<file path="config.mk">
export PLATFORM = asap7
export DESIGN_NAME = count_wrap_monitor
export DESIGN_NICKNAME = d
export VERILOG_FILES = /design/src/rtl/count_wrap_monitor_pkg.sv /design/src/rtl/count_wrap_monitor_sat_counter.sv /design/src/rtl/count_wrap_monitor.sv
export SDC_FILE = /design/constraint.sdc
export NUM_CORES = 1
export LEC_CHECK = 0
export BUFFER_PORTS_ARGS = -buffer_cell BUFx2_ASAP7_75t_R
export CAP_MARGIN = 40
export CORE_UTILIZATION = 50
export CORNER = WC
export DETAILED_ROUTE_END_ITERATION = 12
export PLACE_DENSITY = 0.8
export SYNTH_ARGS = -nofsm -noshare
export SYNTH_HDL_FRONTEND = slang
export SYNTH_SLANG_ARGS = --single-unit
</file>
<file path="constraint.sdc">
# times in ps, capacitances in fF
create_clock -name clk -period 460 [get_ports clk]
set_input_delay 23 -clock clk [delete_from_list [all_inputs] [get_ports clk]]
set_output_delay 23 -clock clk [all_outputs]
set_load 0.5 [all_outputs]
</file>
<file path="src/rtl/count_wrap_monitor_pkg.sv">
// -----------------------------------------------------------------------------
// count_wrap_monitor_pkg
// Shared definitions for the up/down counter monitor and its neighbours:
//   - monitor_state_e : monitor FSM states (2-bit encoding)
//   - mode_e          : counter direction encoding, shared with counter_mod
//   - WIDTH_DEF / WRAP_W_DEF : default bus widths
//   - CNT_MAX / WRAP_MAX     : all-ones values for the default widths
// -----------------------------------------------------------------------------
package count_wrap_monitor_pkg;

    localparam int WIDTH_DEF  = 4;
    localparam int WRAP_W_DEF = 8;

    localparam int CNT_MAX  = (1 << WIDTH_DEF) - 1;
    localparam int WRAP_MAX = (1 << WRAP_W_DEF) - 1;

    typedef enum logic [1:0] {
        INIT  = 2'd0,
        TRACK = 2'd1,
        FAULT = 2'd2
    } monitor_state_e;

    typedef enum logic {
        MODE_UP = 1'b0,
        MODE_DN = 1'b1
    } mode_e;

endpackage

</file>
<file path="src/rtl/count_wrap_monitor_sat_counter.sv">
// -----------------------------------------------------------------------------
// sat_counter
// Saturating up-counter for statistics. Increments on inc, holds at all-ones
// once reached, and returns to zero on reset or clear.
// Ports:
//   clk   in   system clock, rising edge
//   reset in   synchronous active-high reset
//   clear in   synchronous soft clear (same effect as reset)
//   inc   in   increment request for this cycle
//   value out  registered count, W bits
// -----------------------------------------------------------------------------
module sat_counter #(
    parameter int W = 8
) (
    input  logic         clk,
    input  logic         reset,
    input  logic         clear,
    input  logic         inc,
    output logic [W-1:0] value
);

    always_ff @(posedge clk) begin
        // NOTE: sequential state is always assigned with <= so every register
        // sees the pre-edge values of the others, independent of statement order.
        if (reset || clear) begin
            value <= '0;
        end else if (inc && (value != {W{1'b1}})) begin
            value <= value + W'(1);
        end
    end

endmodule

</file>
<file path="src/rtl/count_wrap_monitor.sv">
// -----------------------------------------------------------------------------
// count_wrap_monitor
// Watches an up/down counter and checks that every sampled step is +/-1
// (mod 2^WIDTH) in the direction that was commanded at the previous sample.
// Reports wraps, direction changes, and latches a sticky fault on any
// illegal step (including a held count).
// Ports:
//   clk        in   system clock, rising edge
//   reset      in   synchronous active-high reset (shared with the counter)
//   mode       in   counter direction, 0 = up, 1 = down
//   count      in   counter output, WIDTH bits
//   clear      in   synchronous soft clear: re-arm and zero statistics
//   locked     out  high while tracking a legal sequence
//   ovf_pulse  out  one-cycle pulse on an up-wrap (max -> 0)
//   unf_pulse  out  one-cycle pulse on a down-wrap (0 -> max)
//   dir_change out  one-cycle pulse when mode differs from the previous sample
//   wrap_count out  saturating total of wraps, WRAP_W bits
//   step_err   out  sticky illegal-step flag
// All outputs are registered.
// -----------------------------------------------------------------------------
module count_wrap_monitor
    import count_wrap_monitor_pkg::*;
#(
    parameter int WIDTH  = WIDTH_DEF,
    parameter int WRAP_W = WRAP_W_DEF
) (
    input  logic              clk,
    input  logic              reset,
    input  logic              mode,
    input  logic [WIDTH-1:0]  count,
    input  logic              clear,
    output logic              locked,
    output logic              ovf_pulse,
    output logic              unf_pulse,
    output logic              dir_change,
    output logic [WRAP_W-1:0] wrap_count,
    output logic              step_err
);

    localparam logic [WIDTH-1:0] CNT_TOP = {WIDTH{1'b1}};

    monitor_state_e   state;
    logic [WIDTH-1:0] prev_count;
    logic             prev_mode;

    logic [WIDTH-1:0] exp_count;
    logic             step_ok;
    logic             is_ovf;
    logic             is_unf;
    logic             wrap_inc;

    // Expected value wraps naturally in WIDTH-bit arithmetic.
    always_comb begin
        // NOTE: every combinational output gets a value before any branching,
        // so no path leaves it unassigned and no latch is inferred.
        exp_count = prev_count + WIDTH'(1);
        if (prev_mode == MODE_DN) begin
            exp_count = prev_count - WIDTH'(1);
        end
        step_ok  = (count == exp_count);
        is_ovf   = step_ok && (prev_mode == MODE_UP) && (prev_count == CNT_TOP);
        is_unf   = step_ok && (prev_mode == MODE_DN) && (prev_count == '0);
        wrap_inc = (state == TRACK) && (is_ovf || is_unf);
    end

    always_ff @(posedge clk) begin
        if (reset || clear) begin
            state      <= INIT;
            prev_count <= '0;
            prev_mode  <= MODE_UP;
            locked     <= 1'b0;
            ovf_pulse  <= 1'b0;
            unf_pulse  <= 1'b0;
            dir_change <= 1'b0;
            step_err   <= 1'b0;
        end else begin
            ovf_pulse  <= 1'b0;
            unf_pulse  <= 1'b0;
            dir_change <= 1'b0;
            case (state)
                INIT: begin
                    // First sample only seeds the history; nothing to check yet.
                    prev_count <= count;
                    prev_mode  <= mode;
                    locked     <= 1'b1;
                    state      <= TRACK;
                end
                TRACK: begin
                    // Direction change is reported even on a failing step.
                    dir_change <= (mode != prev_mode);
                    if (step_ok) begin
                        prev_count <= count;
                        prev_mode  <= mode;
                        ovf_pulse  <= is_ovf;
                        unf_pulse  <= is_unf;
                    end else begin
                        step_err <= 1'b1;
                        locked   <= 1'b0;
                        state    <= FAULT;
                    end
                end
                FAULT: begin
                    // Frozen until reset or clear.
                end
                default: begin
                    state <= INIT;
                end
            endcase
        end
    end

    sat_counter #(
        .W (WRAP_W)
    ) u_wrap_cnt (
        .clk   (clk),
        .reset (reset),
        .clear (clear),
        .inc   (wrap_inc),
        .value (wrap_count)
    );

endmodule

</file>
==> results.json, run 1 <==
{
  "gp_congestion": 0.475,
  "wl_um": 278,
  "synth_cells": 131,
  "place_ws_ps": -24.6,
  "finClkSkew_ps": 9.57,
  "viasPerCell": 5.58,
  "hold_path.class": "primary input to flop",
  "cp_max_fo": 8,
  "intPower_uw": 55.9,
  "yosysUniqueCellTypes": 25,
  "syn-num-nets": 139,
  "cts.sinks": 20,
  "status": "finished, violations left",
  "drt_iter0_markers": 44,
  "synth.area.top_cells": "DFFHQNx1 (37%), OA211x2 (7.3%), INVx1 (6.0%)",
  "synth.avg_cell_area_um2": 0.122,
  "core-area_um2": 30.3,
  "route.detailed.drc": 0,
  "hold_viol": 0,
  "layout_common_cells": "BUFx2 (45), INVx1 (22), DFFHQNx1 (20)",
  "ys_ff_latch": 20,
  "fp.dieH_um": 7.65,
  "fill_cells": 161,
  "final_cell_area_um2": 19.9,
  "max_stage_delay_ps": 108,
  "hpwl_um": 221,
  "synth.top_cell.area_share_pct": 36.5,
  "comb_power_share_pct": 19.8,
  "arrival_ps": 561,
  "placed_cell_area_um2": 18.8,
  "pwr-share-clk_pct": 24.5,
  "whs_ps": 3.46,
  "vias": 1161,
  "fmax_mhz": 2030,
  "num_rows": 20,
  "ir_worst_vdd_mv": 2.23,
  "finalCritPeriodShare_pct": 107,
  "pwr-share-seq_pct": 55.6,
  "drt-pass1-iter-count": 2,
  "p_sw_uw": 20.4,
  "port_buffers": 20,
  "p_sw_share_pct": 26.7,
  "pin_count": 21,
  "fp.dieW_um": 7.65,
  "setup_tns_ps": -183,
  "grt_max_degree": 18,
  "p_per_area_mw_per_mm2": 3850,
  "fin_crit_ps": 493,
  "final_common_cell": "BUFx2",
  "rsz0062_at_grt": "yes",
  "final_cells": 208,
  "clk_latency_ps": 71,
  "leakage_nw": 259,
  "num-nets-final": 177,
  "r2r_start": "prev_count[1]",
  "drtAntennaViolNets": 0,
  "dieArea_um2": 58.5,
  "cts_root_buf": "BUFx2",
  "cp-start-kind": "flop",
  "cts_tree": "built",
  "cts-buffers-inserted": 3,
  "maxCapViolCount": 0,
  "grt_pass1_wl_um": 492,
  "cts_buffer_depth": 2,
  "ys_warn_count": 1,
  "power_uw": 76.5,
  "overflow": 0,
  "cts.clk_slew.worst_paths_ps": 59,
  "setup_viol": 11,
  "initial_utilization_pct": 52.6,
  "wl_per_cell_um": 1.34,
  "crit_path_start": "prev_count[1]",
  "syn_to_final_growth_pct": 24.6,
  "placed_cells_incl_taps": 194,
  "violations": "negative setup slack",
  "holdCritStartpoint": "reset",
  "worstSetupPathType": "flop to flop",
  "path_cells": "XOR2x2, XNOR2x1, OR3x1, OA21x2, OR5x2, BUFx6f, OA211x2, AO21x1",
  "setup_ws_ps": -32.8,
  "yosysTopAreaCell": "DFFHQNx1",
  "critical-path-slowest-cell": "DFFHQNx1",
  "drv_slew": 0,
  "required_ps": 528,
  "maxSlewHeadroom_pct": 53.4,
  "critPathCaptureType": "flop",
  "finish.utilization_pct": 65.6,
  "h-tree-depth": 1,
  "ys_seq_area_share_pct": 36.5,
  "netlist_area_um2": 16.0,
  "worst_pin_slew_ps": 149,
  "drive_gt1_share_pct": 48.2,
  "n_antenna_cell": 0,
  "track_usage_pct": 6.37,
  "first_global_vias": 1222
}
critical path, delay by kind of cell, from the launching register on:
kind / cells / cell delay (ps)
simple gates: 2 / 136
flops: 1 / 108
buf+inv: 1 / 41
xor+xnor: 2 / 90
compound gates: 3 / 113
layout make-up:
type / instances / area, um2 / area share, %
Clock buffer: 3 / 0.219 / 1.10
Sequential cell: 20 / 5.83 / 29.3
Tap cell: 40 / 1.17 / 5.87
Inverter: 22 / 0.962 / 4.84
Clock inverter: 1 / 0.0729 / 0.367
Timing Repair Buffer: 46 / 3.47 / 17.4
Multi-Input combinational cell: 76 / 8.16 / 41.1
flip-flops by register name (all words and copies together) (netlist names):
register,flops
dir_change,1
prev_mode,1
step_err,1
prev_count,4
locked,1
unf_pulse,1
ovf_pulse,1
state,2
u_wrap_cnt.value,8
synth_stat cells:
master,instances
BUFx2,12
AND4x1,2
OAI21x1,7
OR4x1,2
OR5x1,1
NAND2x1,4
OA211x2,10
NOR2x1,5
AND3x1,4
XNOR2x2,3
AO22x2,1
AO21x1,7
INVx1,22
NOR3x1,3
AOI21x1,3
OR2x2,4
AND2x2,6
XNOR2x1,1
OR3x1,7
BUFx6f,1
OR5x2,1
OA21x2,2
AND4x2,1
DFFHQNx1,20
XOR2x2,2
final timing paths:
| kind | to | slack [ps] | depth (start not counted) |
|---|---|---|---|
| setup / recovery | u_wrap_cnt.value[1] | -33 | 8 |
| hold reg to reg | u_wrap_cnt.value[7] | 83 | 1 |
| setup reg to reg | u_wrap_cnt.value[1] | -33 | 8 |
| hold / removal | state[1] | 3 | 3 |
cell families (layout without fill, tap and decap cells):
family                    Yosys count  after routing  share of synthesized area (%)
AOI/OAI and AO/OA                  30             30                           20.6
DFF                                20             20                           36.5
xor gates and xnor gates            6              6                           6.12
and+or+nand+nor                    40             40                           24.3
buffers and inverters              35             72                           12.4
power by group through the flow:
stage	sequential (mW)	clock [mW]	combinational, mW
6_report	0.0426	0.0188	0.0152
5_1_grt	0.0427	0.0201	0.0160
4_1_cts	0.0426	0.0189	0.0151
3_5_place_dp	0.0443	0	0.0139
3_3_place_gp	0.0443	0	0.0137
2_1_floorplan	0.0444	0	0.0106
routing by layer:
metal	track usage, %	up-vias	wire length [um]
M6	0	0	0
M2	12.8	593	98
M7	0	-	0
M1	-	500	-
M4	1.77	20	17
M3	13.2	48	142
M5	3.25	0	20
timing repair:
item | 4_1_cts | 5_1_grt
setup buffers | 2 | 1
hold buffers | 7 | 0
hold endpoints to repair | 6 | 0
setup endpoints to repair | 16 | 16
pin swaps | 5 | 2
resized for setup | 2 | 1
No activity file was read; power rests on OpenSTA's default activity.
==> run 2, diff against run 1 <==
--- a/config.mk
+++ b/config.mk
@@ -5,12 +5,13 @@
 export SDC_FILE = /design/constraint.sdc
 export NUM_CORES = 1
 export LEC_CHECK = 0
+export ABC_AREA = 1
 export BUFFER_PORTS_ARGS = -buffer_cell BUFx2_ASAP7_75t_R
 export CAP_MARGIN = 40
-export CORE_UTILIZATION = 50
+export CORE_UTILIZATION = 52
 export CORNER = WC
 export DETAILED_ROUTE_END_ITERATION = 12
-export PLACE_DENSITY = 0.8
+export PLACE_DENSITY = 0.81
 export SYNTH_ARGS = -nofsm -noshare
 export SYNTH_HDL_FRONTEND = slang
 export SYNTH_SLANG_ARGS = --single-unit
==> results.json, run 2 <==
{
  "synth.area.top_cells": "DFFHQNx1 (27%), OAI21x1 (10%), AOI21x1 (9.9%)",
  "placed_cells_incl_taps": 226,
  "hold-path-endpoint": "prev_mode",
  "regMostFlops": "u_wrap_cnt.value",
  "fin_crit_ps": 439,
  "dieArea_um2": 70.6,
  "power_uw": 84.5,
  "ys.flop_type": "DFFHQNx1",
  "drt-pass1-iter-count": 3,
  "fill_cells": 194,
  "critPathCaptureType": "flop",
  "holdCritStartpoint": "mode",
  "vias": 1362,
  "first_global_vias": 1363,
  "cts.clk_slew.worst_paths_ps": 52,
  "cts_tree": "built",
  "finalCritPeriodShare_pct": 95.5,
  "rsz0062_at_grt": "no",
  "r2r_end": "state[0]",
  "worst_pin_slew_ps": 218,
  "seq_area_um2": 5.86,
  "syn-num-nets": 169,
  "cts-buffers-inserted": 3,
  "hpwl_um": 270,
  "r2r_cells": 7,
  "gp_congestion": 0.507,
  "drv_slew": 0,
  "required_ps": 509,
  "top_regs": "u_wrap_cnt.value (8), prev_count (4), state (2)",
  "overflow": 0,
  "ys_warn_count": 1,
  "final_cells": 236,
  "port_buffers": 20,
  "ir_worst_vdd_mv": 1.31,
  "crit_path_start": "prev_count[1]",
  "route.detailed.drc": 0,
  "maxCapViolCount": 0,
  "yosysMostFrequentCell": "INVx1",
  "drtAntennaViolNets": 0,
  "grt_pass1_wl_um": 575,
  "initial_utilization_pct": 53.8,
  "yosysTopAreaCell": "DFFHQNx1",
  "r2r_slack_ps": 21,
  "arrival_ps": 488,
  "pin_count": 21,
  "leakage_nw": 276,
  "synth.top_cell.area_share_pct": 27.4,
  "netlist_area_um2": 21.3,
  "cts_root_buf": "BUFx2",
  "holdPathStages": 4,
  "path_cells": "BUFx2, NOR3x1, OAI21x1, NAND2x1, NAND3x1, OAI21x1, AND3x2",
  "cts_buffer_depth": 2,
  "grt_max_degree": 12,
  "ys_seq_area_share_pct": 27.4,
  "cts.sinks": 20,
  "track_usage_pct": 6.49,
  "critical-path-slowest-cell": "DFFHQNx2",
  "drive_gt1_share_pct": 34.7,
  "fmax_mhz": 2280,
  "finClkSkew_ps": 6.04,
  "r2r_start": "prev_count[1]",
  "num-nets-final": 199,
  "synth.avg_cell_area_um2": 0.132,
  "hold_viol": 0,
  "layout_common_cells": "BUFx2 (32), INVx1 (25), OAI21x1 (19)",
  "core-area_um2": 39.6,
  "p_per_area_mw_per_mm2": 3490,
  "cp-start-kind": "flop",
  "status": "completed",
  "yosysUniqueCellTypes": 33,
  "ys_ff_latch": 20,
  "synth_common_cells": "INVx1 (25), DFFHQNx1 (20), OAI21x1 (19)",
  "h-tree-depth": 1,
  "multiInputGateArea_um2": 12.8,
  "cp_max_fo": 7,
  "num_rows": 23,
  "setup_viol": 0,
  "synth-async-reset-ratio_pct": 0,
  "max_stage_delay_ps": 131,
  "fp.dieH_um": 8.40,
  "cp_common_cell": "OAI21x1",
  "largest_register_ffs": 8,
  "syn_to_final_growth_pct": 13.8,
  "setup_tns_ps": 0,
  "final_common_cell": "BUFx2",
  "clk_latency_ps": 69,
  "viasPerCell": 5.77,
  "synth_cells": 161,
  "n_antenna_cell": 0,
  "wl_um": 319,
  "fp.dieW_um": 8.40,
  "wl_per_cell_um": 1.35,
  "worstSetupPathType": "flop to flop",
  "maxSlewHeadroom_pct": 32.0,
  "hold_path.class": "primary input to flop",
  "drt_iter0_markers": 27
}
[run 2: through the flow]
step / cell area [um2] / setup slack [ps] / util [%] / hold WS (ps)
floorplan: 21.3 / 49.0 / - / 39.9
global placement: 23.4 / 16.3 / 59.2 / 76.6
finish: 24.2 / 20.8 / 61.2 / 18.2
CTS: 24.1 / 1.29 / 60.9 / 16.4
global route: 24.2 / 0.279 / 61.2 / 14.0
detailed placement: 23.4 / 9.25 / 59.2 / 77.1
[run 2: how the worst max path moves through the flow]
stage | slack (ps) | to
2_1_floorplan | 49 | state[0]
3_3_place_gp | 16 | prev_count[1]
3_5_place_dp | 9 | state[0]
4_1_cts | 1 | prev_mode
5_1_grt | 0.3 | prev_count[0]
6_report | 21 | state[0]
[run 2: timing repair]
action,in CTS,in global routing
hold buffers,5,0
setup endpoints to repair,0,7
setup buffers,0,1
gates resized for setup,0,3
hold endpoints to repair,5,0
[run 2: critical path: cells and delay by family (launching register included)]
family                 cells  cell delay, ps
DFF                        1             131
buffers and inverters      1              48
AOI/OAI and AO/OA          2              87
and+or+nand+nor            4             152
[run 2: cell type report]
class	instances	share of cell area [%]
Tap cell	46	5.54
Timing Repair Buffer	31	9.45
Inverter	31	6.44
Sequential cell	20	24.2
Multi-Input combinational cell	104	53.0
Clock buffer	4	1.38
[run 2: power by group]
group / switching (mW) / total (mW) / internal, mW
clock network: 0.0121 / 0.0204 / 0.00833
registers: 0.00119 / 0.0427 / 0.0415
logic: 0.0130 / 0.0213 / 0.00815
total: 0.0263 / 0.0845 / 0.0579
[run 2: kinds of logic (layout without fill, tap and decap cells)]
kind of cell    after synthesis  after routing  share of synthesized area, %
xor+xnor                     12             12                          9.24
buf+inv                      37             66                          12.3
flops                        20             20                          27.4
compound gates               43             43                          23.3
simple gates                 49             49                          27.7
[run 2: routing by layer]
| layer | share of wire (%) | up-vias | wire length (um) | GRT usage, % |
|---|---|---|---|---|
| M1 | - | 571 | - | - |
| M2 | 38 | 709 | 122 | 14.4 |
| M3 | 50 | 66 | 161 | 12.8 |
| M4 | 7.5 | 16 | 24 | 2.40 |
| M5 | 3.8 | 0 | 12 | 2.14 |
| M6 | 0 | 0 | 0 | 0 |
| M7 | 0 | - | 0 | 0 |
==> run 3, diff against run 2 <==
--- a/config.mk
+++ b/config.mk
@@ -10,7 +10,9 @@
 export CAP_MARGIN = 40
 export CORE_UTILIZATION = 52
 export CORNER = WC
+export CTS_BUF_LIST = BUFx8_ASAP7_75t_R BUFx16f_ASAP7_75t_R
 export DETAILED_ROUTE_END_ITERATION = 12
+export GPL_ROUTABILITY_DRIVEN = 0
 export PLACE_DENSITY = 0.81
 export SYNTH_ARGS = -nofsm -noshare
 export SYNTH_HDL_FRONTEND = slang
==> results.json, run 3 (synthesis results as in run 2) <==
{
  "drtAntennaViolNets": 0,
  "finClkSkew_ps": 2.26,
  "setup_tns_ps": 0,
  "port_buffers": 20,
  "cts-buffers-inserted": 3,
  "first_global_vias": 1343,
  "drv_slew": 0,
  "route.detailed.drc": 0,
  "leakage_nw": 279,
  "arrival_ps": 480,
  "h-tree-depth": 1,
  "wl_um": 321,
  "hold_path.class": "primary input to flop",
  "top_regs": "u_wrap_cnt.value (8), prev_count (4), state (2)",
  "fin_crit_ps": 441,
  "drt_iter0_markers": 39,
  "pin_count": 21,
  "cp_max_fo": 7,
  "grt_pass1_wl_um": 569,
  "maxSlewHeadroom_pct": 31.9,
  "overflow": 0,
  "fmax_mhz": 2270,
  "status": "completed",
  "cts.clk_slew.worst_paths_ps": 22,
  "cts_tree": "built",
  "cts_buffer_depth": 2,
  "track_usage_pct": 6.42,
  "drive_gt1_share_pct": 33.0,
  "worstSetupPathType": "flop to flop",
  "wl_per_cell_um": 1.39,
  "syn_to_final_growth_pct": 13.7,
  "clk_latency_ps": 63,
  "num_rows": 23,
  "worst_pin_slew_ps": 218,
  "required_ps": 499,
  "cp-start-kind": "flop",
  "drt-pass1-iter-count": 3,
  "initial_utilization_pct": 53.8,
  "n_antenna_cell": 0,
  "hold_viol": 0,
  "regMostFlops": "u_wrap_cnt.value",
  "cts_root_buf": "BUFx8",
  "finalCritPeriodShare_pct": 95.9,
  "cts.sinks": 20,
  "fp.dieW_um": 8.40,
  "hpwl_um": 270,
  "grt_max_degree": 12,
  "setup_viol": 0,
  "whs_ps": 6.43,
  "core-area_um2": 39.6,
  "maxCapViolCount": 0,
  "vias": 1332,
  "viasPerCell": 5.77,
  "rsz0062_at_grt": "no",
  "largest_register_ffs": 8,
  "ir_worst_vdd_mv": 1.76,
  "layout_common_cells": "INVx1 (25), BUFx2 (25), OAI21x1 (19)",
  "critPathCaptureType": "flop",
  "dieArea_um2": 70.6,
  "p_per_area_mw_per_mm2": 4100,
  "fp.dieH_um": 8.40,
  "num-nets-final": 194
}
-- run 3: worst paths after layout --
path	from	to	slack, ps	cells past startpoint
hold reg to reg	u_wrap_cnt.value[3]	u_wrap_cnt.value[3]	84	1
hold / removal	mode	prev_mode	6	3
setup / recovery	prev_count[0]	prev_count[3]	19	10
setup reg to reg	prev_count[0]	prev_count[3]	19	10
-- run 3: timing repair --
action	4_1_cts	5_1_grt
setup endpoints to repair	0	6
setup buffers	0	1
gates resized for setup	0	2
hold buffers	0	0
-- run 3: critical path, stage by stage (launching register included) --
cell	delay [ps]
DFFHQNx2	121
NAND2x1	44
NOR2x1	26
OAI21x1	24
NAND2x1	24
INVx1	26
NOR2x2	28
AOI21x1	31
BUFx2	50
OAI21x1	21
AOI21x1	19
-- run 3: stage by stage --
step / power [mW] / std cells / utilization, % / setup WS [ps] / instance area (um2)
finish: 0.0993 / 231 / 61.2 / 19.0 / 24.2
global route: 0.103 / 231 / 61.2 / 0.208 / 24.2
CTS: 0.100 / 230 / 60.9 / 9.37 / 24.1
detailed placement: 0.0652 / 226 / 59.2 / 9.25 / 23.4
global placement: 0.0648 / 226 / 59.2 / 16.3 / 23.4
floorplan: 0.0632 / 161 / - / 49.0 / 21.3
-- run 3: metal layers --
metal  vias up  routed length [um]  track usage [%]
M7           -                   0                0
M6           0                   0                0
M5           0                   7             1.32
M4          15                  28             2.70
M3          62                 167             13.2
M2         695                 117             14.0
M1         560                   -                -
-- run 3: report_power, final --
group	switching [mW]	internal (mW)
clock network	0.0124	0.0230
registers	0.00119	0.0419
logic	0.0129	0.00767
total	0.0264	0.0726
-- run 3: area by class of cell --
type	count	area [um2]
sequential	20	5.86
multi-input combinational	104	12.8
fill	192	15.4
tap	46	1.34
clock buffer	4	0.700
timing repair buffer	26	1.91
inverter	31	1.56
